--- src/rtl/key_click_decoder.sv ---
// Key gesture classifier: single click, double click and long press from a debounced key level.
// Optional KEY_CLICK_CNT_EN adds a 16-bit wrapping count of emitted events on click_cnt.
module key_click_decoder #(
  parameter int unsigned LONG_CYC = 12000000,
  parameter int unsigned DBL_CYC  = 15000000
) (
  input  logic        clk,
  input  logic        rst,
  input  logic        keyin,
  output logic        single_evt,
  output logic        double_evt,
  output logic        long_evt,
  output logic        busy
`ifdef KEY_CLICK_CNT_EN
  ,
  output logic [15:0] click_cnt
`endif
);

  typedef enum logic [2:0] {
    StIdle,
    StPress1,
    StHold,
    StWait2,
    StPress2
  } state_e;

  localparam logic [31:0] LongLast = 32'(LONG_CYC - 1);
  localparam logic [31:0] DblLast  = 32'(DBL_CYC - 1);

  state_e      state_q;
  logic [31:0] timer_q;
  logic [31:0] timer_inc;
  logic        key_q;
  logic        armed_q;
  logic        press_edge;
  logic        release_edge;

  // armed_q blocks a key that was already low at reset from looking like a fresh press.
  assign press_edge   = armed_q & key_q & ~keyin;
  assign release_edge = ~key_q & keyin;
  assign timer_inc    = (timer_q == 32'hFFFF_FFFF) ? timer_q : timer_q + 32'd1;

  always_ff @(posedge clk) begin
    if (rst) begin
      state_q    <= StIdle;
      timer_q    <= '0;
      key_q      <= 1'b1;
      armed_q    <= 1'b0;
      single_evt <= 1'b0;
      double_evt <= 1'b0;
      long_evt   <= 1'b0;
      busy       <= 1'b0;
    end else begin
      key_q      <= keyin;
      armed_q    <= armed_q | keyin;
      single_evt <= 1'b0;
      double_evt <= 1'b0;
      long_evt   <= 1'b0;
      case (state_q)
        StIdle: begin
          if (press_edge) begin
            state_q <= StPress1;
            timer_q <= '0;
            busy    <= 1'b1;
          end
        end
        StPress1: begin
          // Reaching the long threshold wins over a release in the same cycle.
          if (timer_q == LongLast) begin
            long_evt <= 1'b1;
            if (release_edge) begin
              state_q <= StIdle;
              busy    <= 1'b0;
            end else begin
              state_q <= StHold;
            end
          end else if (release_edge) begin
            state_q <= StWait2;
            timer_q <= '0;
          end else begin
            timer_q <= timer_inc;
          end
        end
        StHold: begin
          if (release_edge) begin
            state_q <= StIdle;
            busy    <= 1'b0;
          end
        end
        StWait2: begin
          // Timeout takes precedence; a press landing on the last cycle is dropped.
          if (timer_q == DblLast) begin
            single_evt <= 1'b1;
            state_q    <= StIdle;
            busy       <= 1'b0;
          end else if (press_edge) begin
            state_q <= StPress2;
          end else begin
            timer_q <= timer_inc;
          end
        end
        StPress2: begin
          if (release_edge) begin
            double_evt <= 1'b1;
            state_q    <= StIdle;
            busy       <= 1'b0;
          end
        end
        default: begin
          state_q <= StIdle;
          busy    <= 1'b0;
        end
      endcase
    end
  end

`ifdef KEY_CLICK_CNT_EN
  logic [15:0] cnt_q;

  always_ff @(posedge clk) begin
    if (rst) begin
      cnt_q <= '0;
    end else if (single_evt | double_evt | long_evt) begin
      cnt_q <= cnt_q + 16'd1;
    end
  end

  assign click_cnt = cnt_q;
`endif

endmodule

--- config.mk ---
export PLATFORM = asap7
export DESIGN_NAME = key_click_decoder
export DESIGN_NICKNAME = d
export VERILOG_FILES = /design/src/rtl/key_click_decoder.sv
export SDC_FILE = /design/constraint.sdc
export NUM_CORES = 1
export LEC_CHECK = 0
export ABC_AREA = 1
export CAP_MARGIN = 0
export CORE_MARGIN = 2
export CORE_UTILIZATION = 30
export CORNER = WC
export DETAILED_ROUTE_END_ITERATION = 10
export DONT_BUFFER_PORTS = 1
export SKIP_LAST_GASP = 1
export SLEW_MARGIN = 10
export SYNTH_ARGS = -nofsm -noshare
export SYNTH_HDL_FRONTEND = slang
export SYNTH_SLANG_ARGS = --single-unit
export TNS_END_PERCENT = 10
--- constraint.sdc ---
# times in ps, capacitances in fF
create_clock -name clk -period 870 [get_ports clk]
set_input_delay 261 -clock clk [delete_from_list [all_inputs] [get_ports clk]]
set_output_delay 261 -clock clk [all_outputs]
set_load 0.5 [all_outputs]
==> flow_summary.ini, run 1 <==
[cells_and_area]
final_core_util_pct = 32.9
final_cell_mix = NAND2x1, NOR2x1, AOI21x1
nNetsFinal = 446
area_delta_synth_final_pct = 5.40
antenna_cells = 0
drive_gt1_share_pct = 20.5
final_common_cell = NAND2x1

[yosys]
synth_area_um2 = 51.5
synth-compound-area-share_pct = 19.1
ys_ff_latch = 41
yosys_warnings = 1
synth_cells = 443
syn_area_per_cell_um2 = 0.116
synth_cell_types = 29
synth_comb_area_leader = simple AND/OR/NAND/NOR gates
synthSimpleGateAreaFrac_pct = 48.1
synth_adder_area_share_pct = 0
synth-xor-area-share_pct = 2.18
synth_fp_nets = 446
seq_area_frac_synth_pct = 23.2

[detailed_routing]
routed_via_density = 6.43
wirelength_mm = 1.04
firstDrtPassIters = 3
drc = 0
first_iter_violations = 60
vias = 3461
topRoutingLayerUsed = M5
wl_per_cell_um = 1.94
route.m4.wl_um = 67
wl_m3_um = 513
ant_nets = 0
drt-m2-wl_um = 442

[global_routing]
grt-ovfl-total = 0
grt_max_degree = 30
grt_pass1_wl_mm = 1.65
grtUsageTotal_pct = 4.35
grt_pass1_vias = 3188

[timing]
finalClockSkew_ps = 4.64
finalSetupViolCount = 0
layout_min_cycle_time_ps = 616
rsz0062_at_grt = no
period_share_pct = 70.8
maxSlewHeadroom_pct = 30.4
final_hold_viol_count = 0
fin_tns_setup_ps = 0
max_slew.worst_pin.slew_ps = 223
holdWs_ps = 88.2
slew_viol_final = 0
max_freq_mhz = 1620
fin_ws_ps = 254

[worst_setup_path]
critical_path_class = register to register
worstSetupStartpointType = register
required_ps = 933
crit_path_max_incr_delay_ps = 123
path_cells = NOR2x2 -> NAND2x2 -> INVx2 -> NAND2x2 -> NOR2x1 -> NAND2x2 -> OAI21x1 -> INVx4 -> NAND2x2 -> BUFx6f -> NAND2x2 -> AOI21x1
worst_r2r_endpoint = timer_q[26]
crit_path_end_kind = register
cpMostUsedCell = NAND2x2
cp_max_fo = 17
worstPathArrival_ps = 679
worstRegToRegCells = 12
cp_slowest_cell = DFFHQNx1
reg2reg_slack_ps = 254
r2r-start = timer_q[6]

[cts]
clock-root-buffer = BUFx4
post-cts-setup-buffer-count = 0
cts_resized = 0
tritoncts = done
cts_buffers = 5
clock_path_buffers = 2
ctsHoldBuffers = 0
clk_latency_ps = 84
clock_sinks = 41
htreeDepth = 2
cts.reportedPaths.clkPinSlew_ps = 37

[power_and_ir_drop]
vdd_ir_drop_max_uv = 1050
leakage_uw = 0.595
powerDensity_mw_per_mm2 = 3000

[placement]
dp_hpwl_um = 815
post-place-ws_ps = 169
gp_congestion = 0.565
port_buffers = 0

[floorplan]
die_w_um = 17.1
rows = 47
start_util_pct = 31.2
die_h_um = 17.1
core_region_area_um2 = 165
ios = 7
die-area_um2 = 293

[hold_path]
min_to = timer_q[31]
holdCritStartpoint = timer_q[31]
hold_depth = 1
hold_path_class = register to register

[run]
cap_violations = 0

[outcome]
outcome = complete, no violations
power breakdown:
| part | switching (uW) | internal (uW) |
|---|---|---|
| sequential | 3.10 | 48.6 |
| clock | 15.0 | 15.1 |
| combinational | 60.6 | 20.2 |
| total | 78.7 | 83.9 |
layer usage:
layer  global-route usage (%)  vias up
M7                          0        -
M6                          0        0
M5                       1.08        0
M4                      0.880       18
M3                       8.74      122
M2                       10.2     1921
M1                          -     1400
Yosys cell counts (all sizes together):
library cell  count  area share (%)
AND2             12             2.1
AND3             13             2.2
AND4              6             1.2
AND5              2            0.45
AO21             14             2.4
AO31              1            0.45
AOI21            50              11
AOI211            1            0.34
BUF               9             2.2
DFFHQN           41              23
INV              58             5.3
NAND2           116              23
NAND3            10             3.1
NOR2             69              13
NOR3              5             1.6
OA21              6             1.2
OAI21            15             3.4
OR2               4            0.68
OR3               4            0.68
XOR2              7             2.2
registers in the layout, summed over array words and instances (netlist names):
register    cells
state_q         3
long_evt        1
armed_q         1
busy            1
key_q           1
single_evt      1
double_evt      1
timer_q        32
logic make-up after synthesis:
kind of cell | after synthesis
buffers and inverters | 67
DFF | 41
xor gates and xnor gates | 7
AOI/OAI and AO/OA | 87
and+or+nand+nor | 241
worst max-delay path by stage:
| stage | from | endpoint | slack [ps] | depth (start not counted) |
|---|---|---|---|---|
| after floorplan | keyin | timer_q[16] | 281 | 9 |
| final | timer_q[6] | timer_q[26] | 254 | 12 |
| after global routing | timer_q[22] | timer_q[20] | 225 | 11 |
| after CTS | timer_q[22] | timer_q[10] | 253 | 11 |
| after detailed placement | keyin | timer_q[30] | 169 | 9 |
| after global placement | keyin | timer_q[30] | 177 | 9 |
worst max-delay path: cells and delay by family (launching register included):
kind            cells  cell delay, ps
simple gates        7             258
flops               1             123
buf+inv             3             136
compound gates      2              63
cell type report:
type | instances | area [um2]
inverters | 58 | 2.74
repair buffers | 2 | 0.219
multi-input cells | 335 | 35.7
well taps | 94 | 2.74
flip-flops and latches | 41 | 12.0
clock buffers | 8 | 0.948
fillers | 786 | 111
per-stage QoR:
step	std cells	instance area, um2	power (uW)
CTS	538	54.3	163
floorplan	443	51.5	134
global placement	530	53.4	134
detailed placement	530	53.4	135
global route	538	54.3	168
finish	538	54.3	163
Note: power is estimated with default switching activity, not from simulation.
==> run 2: changes to the inputs <==
==> constraint.sdc (replaced) <==
# times in ps, capacitances in fF
create_clock -name clk -period 570 [get_ports clk]
set_input_delay 171 -clock clk [delete_from_list [all_inputs] [get_ports clk]]
set_output_delay 171 -clock clk [all_outputs]
set_load 0.5 [all_outputs]
==> run 2 against run 1 <==
Clock skew is 3.3 ps higher. Sequential share of layout area is 0.55 points lower. Critical path type unchanged. Sequential power is 52% higher. Clock power is 75% higher. Critical path depth is 2 lower. Largest power group unchanged. Cell count is 3.0% higher.
==> flow_summary.ini, run 2 (synthesized netlist as in run 1, its figures left out) <==
[outcome]
outcome = complete, no violations

[worst_setup_path]
required_ps = 633
worstPathArrival_ps = 594
worst_r2r_endpoint = timer_q[19]
worstRegToRegCells = 10
r2r-start = timer_q[14]
worstSetupStartpointType = register
cp_max_fo = 14
path_cells = NOR2x2 -> NAND2x1 -> NOR2x1 -> NAND2x2 -> NOR2x2 -> NAND2x2 -> NAND2x1 -> XOR2x2 -> NAND2x1 -> AOI21x1
cpMostUsedCell = NAND2x1
critical_path_class = register to register
cp_slowest_cell = DFFHQNx1
crit_path_end_kind = register
reg2reg_slack_ps = 39
crit_path_start = timer_q[14]
crit_path_max_incr_delay_ps = 122

[power_and_ir_drop]
powerDensity_mw_per_mm2 = 4740
seqPwrFrac_pct = 29.8
clockPowerShare_pct = 20.0
p_sw_share_pct = 47.2
p_sw_uw = 125
vdd_ir_drop_max_uv = 1970
internal_power_uw = 139
pwr-share-comb_pct = 50.1
leakage_uw = 0.626

[cells_and_area]
largest_reg_flops = 32
area_delta_synth_final_pct = 8.12
largest_register = timer_q
final_cell_mix = NAND2x1, NOR2x1, AOI21x1
antenna_cells = 0
nFillCells = 800
nNetsFinal = 462
stdcell_count = 554
final_core_util_pct = 33.7
final_common_cell = NAND2x1
reg_top3 = timer_q x32, state_q x3
drive_gt1_share_pct = 23.3

[timing]
finalClockSkew_ps = 7.92
layout_min_cycle_time_ps = 531
max_freq_mhz = 1880
max_slew.worst_pin.slew_ps = 138
finalSetupViolCount = 0
final_hold_viol_count = 0
maxSlewHeadroom_pct = 56.8
fin_ws_ps = 39.0
period_share_pct = 93.2
fin_tns_setup_ps = 0
slew_viol_final = 0
holdWs_ps = 74.0
rsz0062_at_grt = no

[cts]
clock_path_buffers = 2
htreeDepth = 2
post-cts-setup-buffer-count = 0
clock_sinks = 41
clk_latency_ps = 86
ctsHoldBuffers = 0
cts.reportedPaths.clkPinSlew_ps = 45
clock-root-buffer = BUFx4
cts_resized = 0
cts_buffers = 5
tritoncts = done

[detailed_routing]
vias = 3526
route.m4.wl_um = 61
wl_m3_um = 517
routed_via_density = 6.36
firstDrtPassIters = 2
wirelength_mm = 1.03
wl_per_cell_um = 1.85
first_iter_violations = 39
ant_nets = 0
drc = 0
drt-m2-wl_um = 432

[floorplan]
core_region_area_um2 = 165
ios = 7
die-area_um2 = 293
start_util_pct = 31.2
die_w_um = 17.1
rows = 47
die_h_um = 17.1

[hold_path]
hold_depth = 1
holdCritStartpoint = rst
hold_path_class = primary input to register
min_to = busy

[placement]
gp_congestion = 0.545
dp.cells = 546
post-place-ws_ps = 44.1
dp_hpwl_um = 808
port_buffers = 0

[global_routing]
grt-busiest-layer = M2
m4_usage_pct = 0.801
grt-ovfl-total = 0
grt_pass1_vias = 3340
globalRoutem2Util_pct = 10.2
grt_pass1_wl_mm = 1.67
grt_max_degree = 30
grt_util_m3_pct = 8.95
grtUsageTotal_pct = 4.34

[run]
cap_violations = 0
## run 2: cell types whose count changed in the layout (fill, tap and decap cells not counted)
cell    previous run  this run
BUFx24             0         1
BUFx10             1         0
BUFx4f             2         0
BUFx2              1        15
BUFx5              0         1
INVx3              2         3
INVx5              0         1
BUFx3              0         1
## run 2: area by class of cell
class                   count  area (um2)  share of cell area, %
clock buffers               6       0.948                   1.70
clock inverters             2       0.175                  0.314
inverters                  58        2.74                   4.92
multi-input cells         335        35.7                   64.1
flip-flops and latches     41        12.0                   21.5
well taps                  94        2.74                   4.92
repair buffers             18        1.44                   2.59
## run 2: critical path: cells and delay by family, from the launching register on
kind / cells / cell delay, ps
xor+xnor: 1 / 59
compound gates: 1 / 19
simple gates: 8 / 308
flops: 1 / 122
## run 2: layer usage
| layer | vias up | share of wire, % |
|---|---|---|
| M1 | 1432 | - |
| M4 | 12 | 6.0 |
| M7 | - | 0 |
| M6 | 0 | 0 |
| M3 | 136 | 50 |
| M2 | 1946 | 42 |
| M5 | 0 | 1.3 |
## run 2: power by group through the flow
stage                     logic, uW  clock network, uW  registers (uW)
after floorplan                 123                  0            80.8
after global placement          133                  0            81.4
after detailed placement        134                  0            81.7
after CTS                       134               54.4            78.7
after global routing            139               56.2            79.0
final                           132               52.9            78.8
## run 2: how the worst max path moves through the flow
| stage | slack, ps | endpoint |
|---|---|---|
| final | 39 | timer_q[19] |
| after global routing | 14 | timer_q[19] |
| after CTS | 38 | timer_q[19] |
| after detailed placement | 44 | timer_q[19] |
| after global placement | 50 | timer_q[19] |
| after floorplan | 71 | timer_q[16] |
## run 2: through the flow
stage | power [uW] | area [um2]
2_1_floorplan | 204 | 51.5
3_3_place_gp | 214 | 54.6
5_1_grt | 274 | 55.7
3_5_place_dp | 215 | 54.6
4_1_cts | 267 | 55.7
6_report | 264 | 55.7
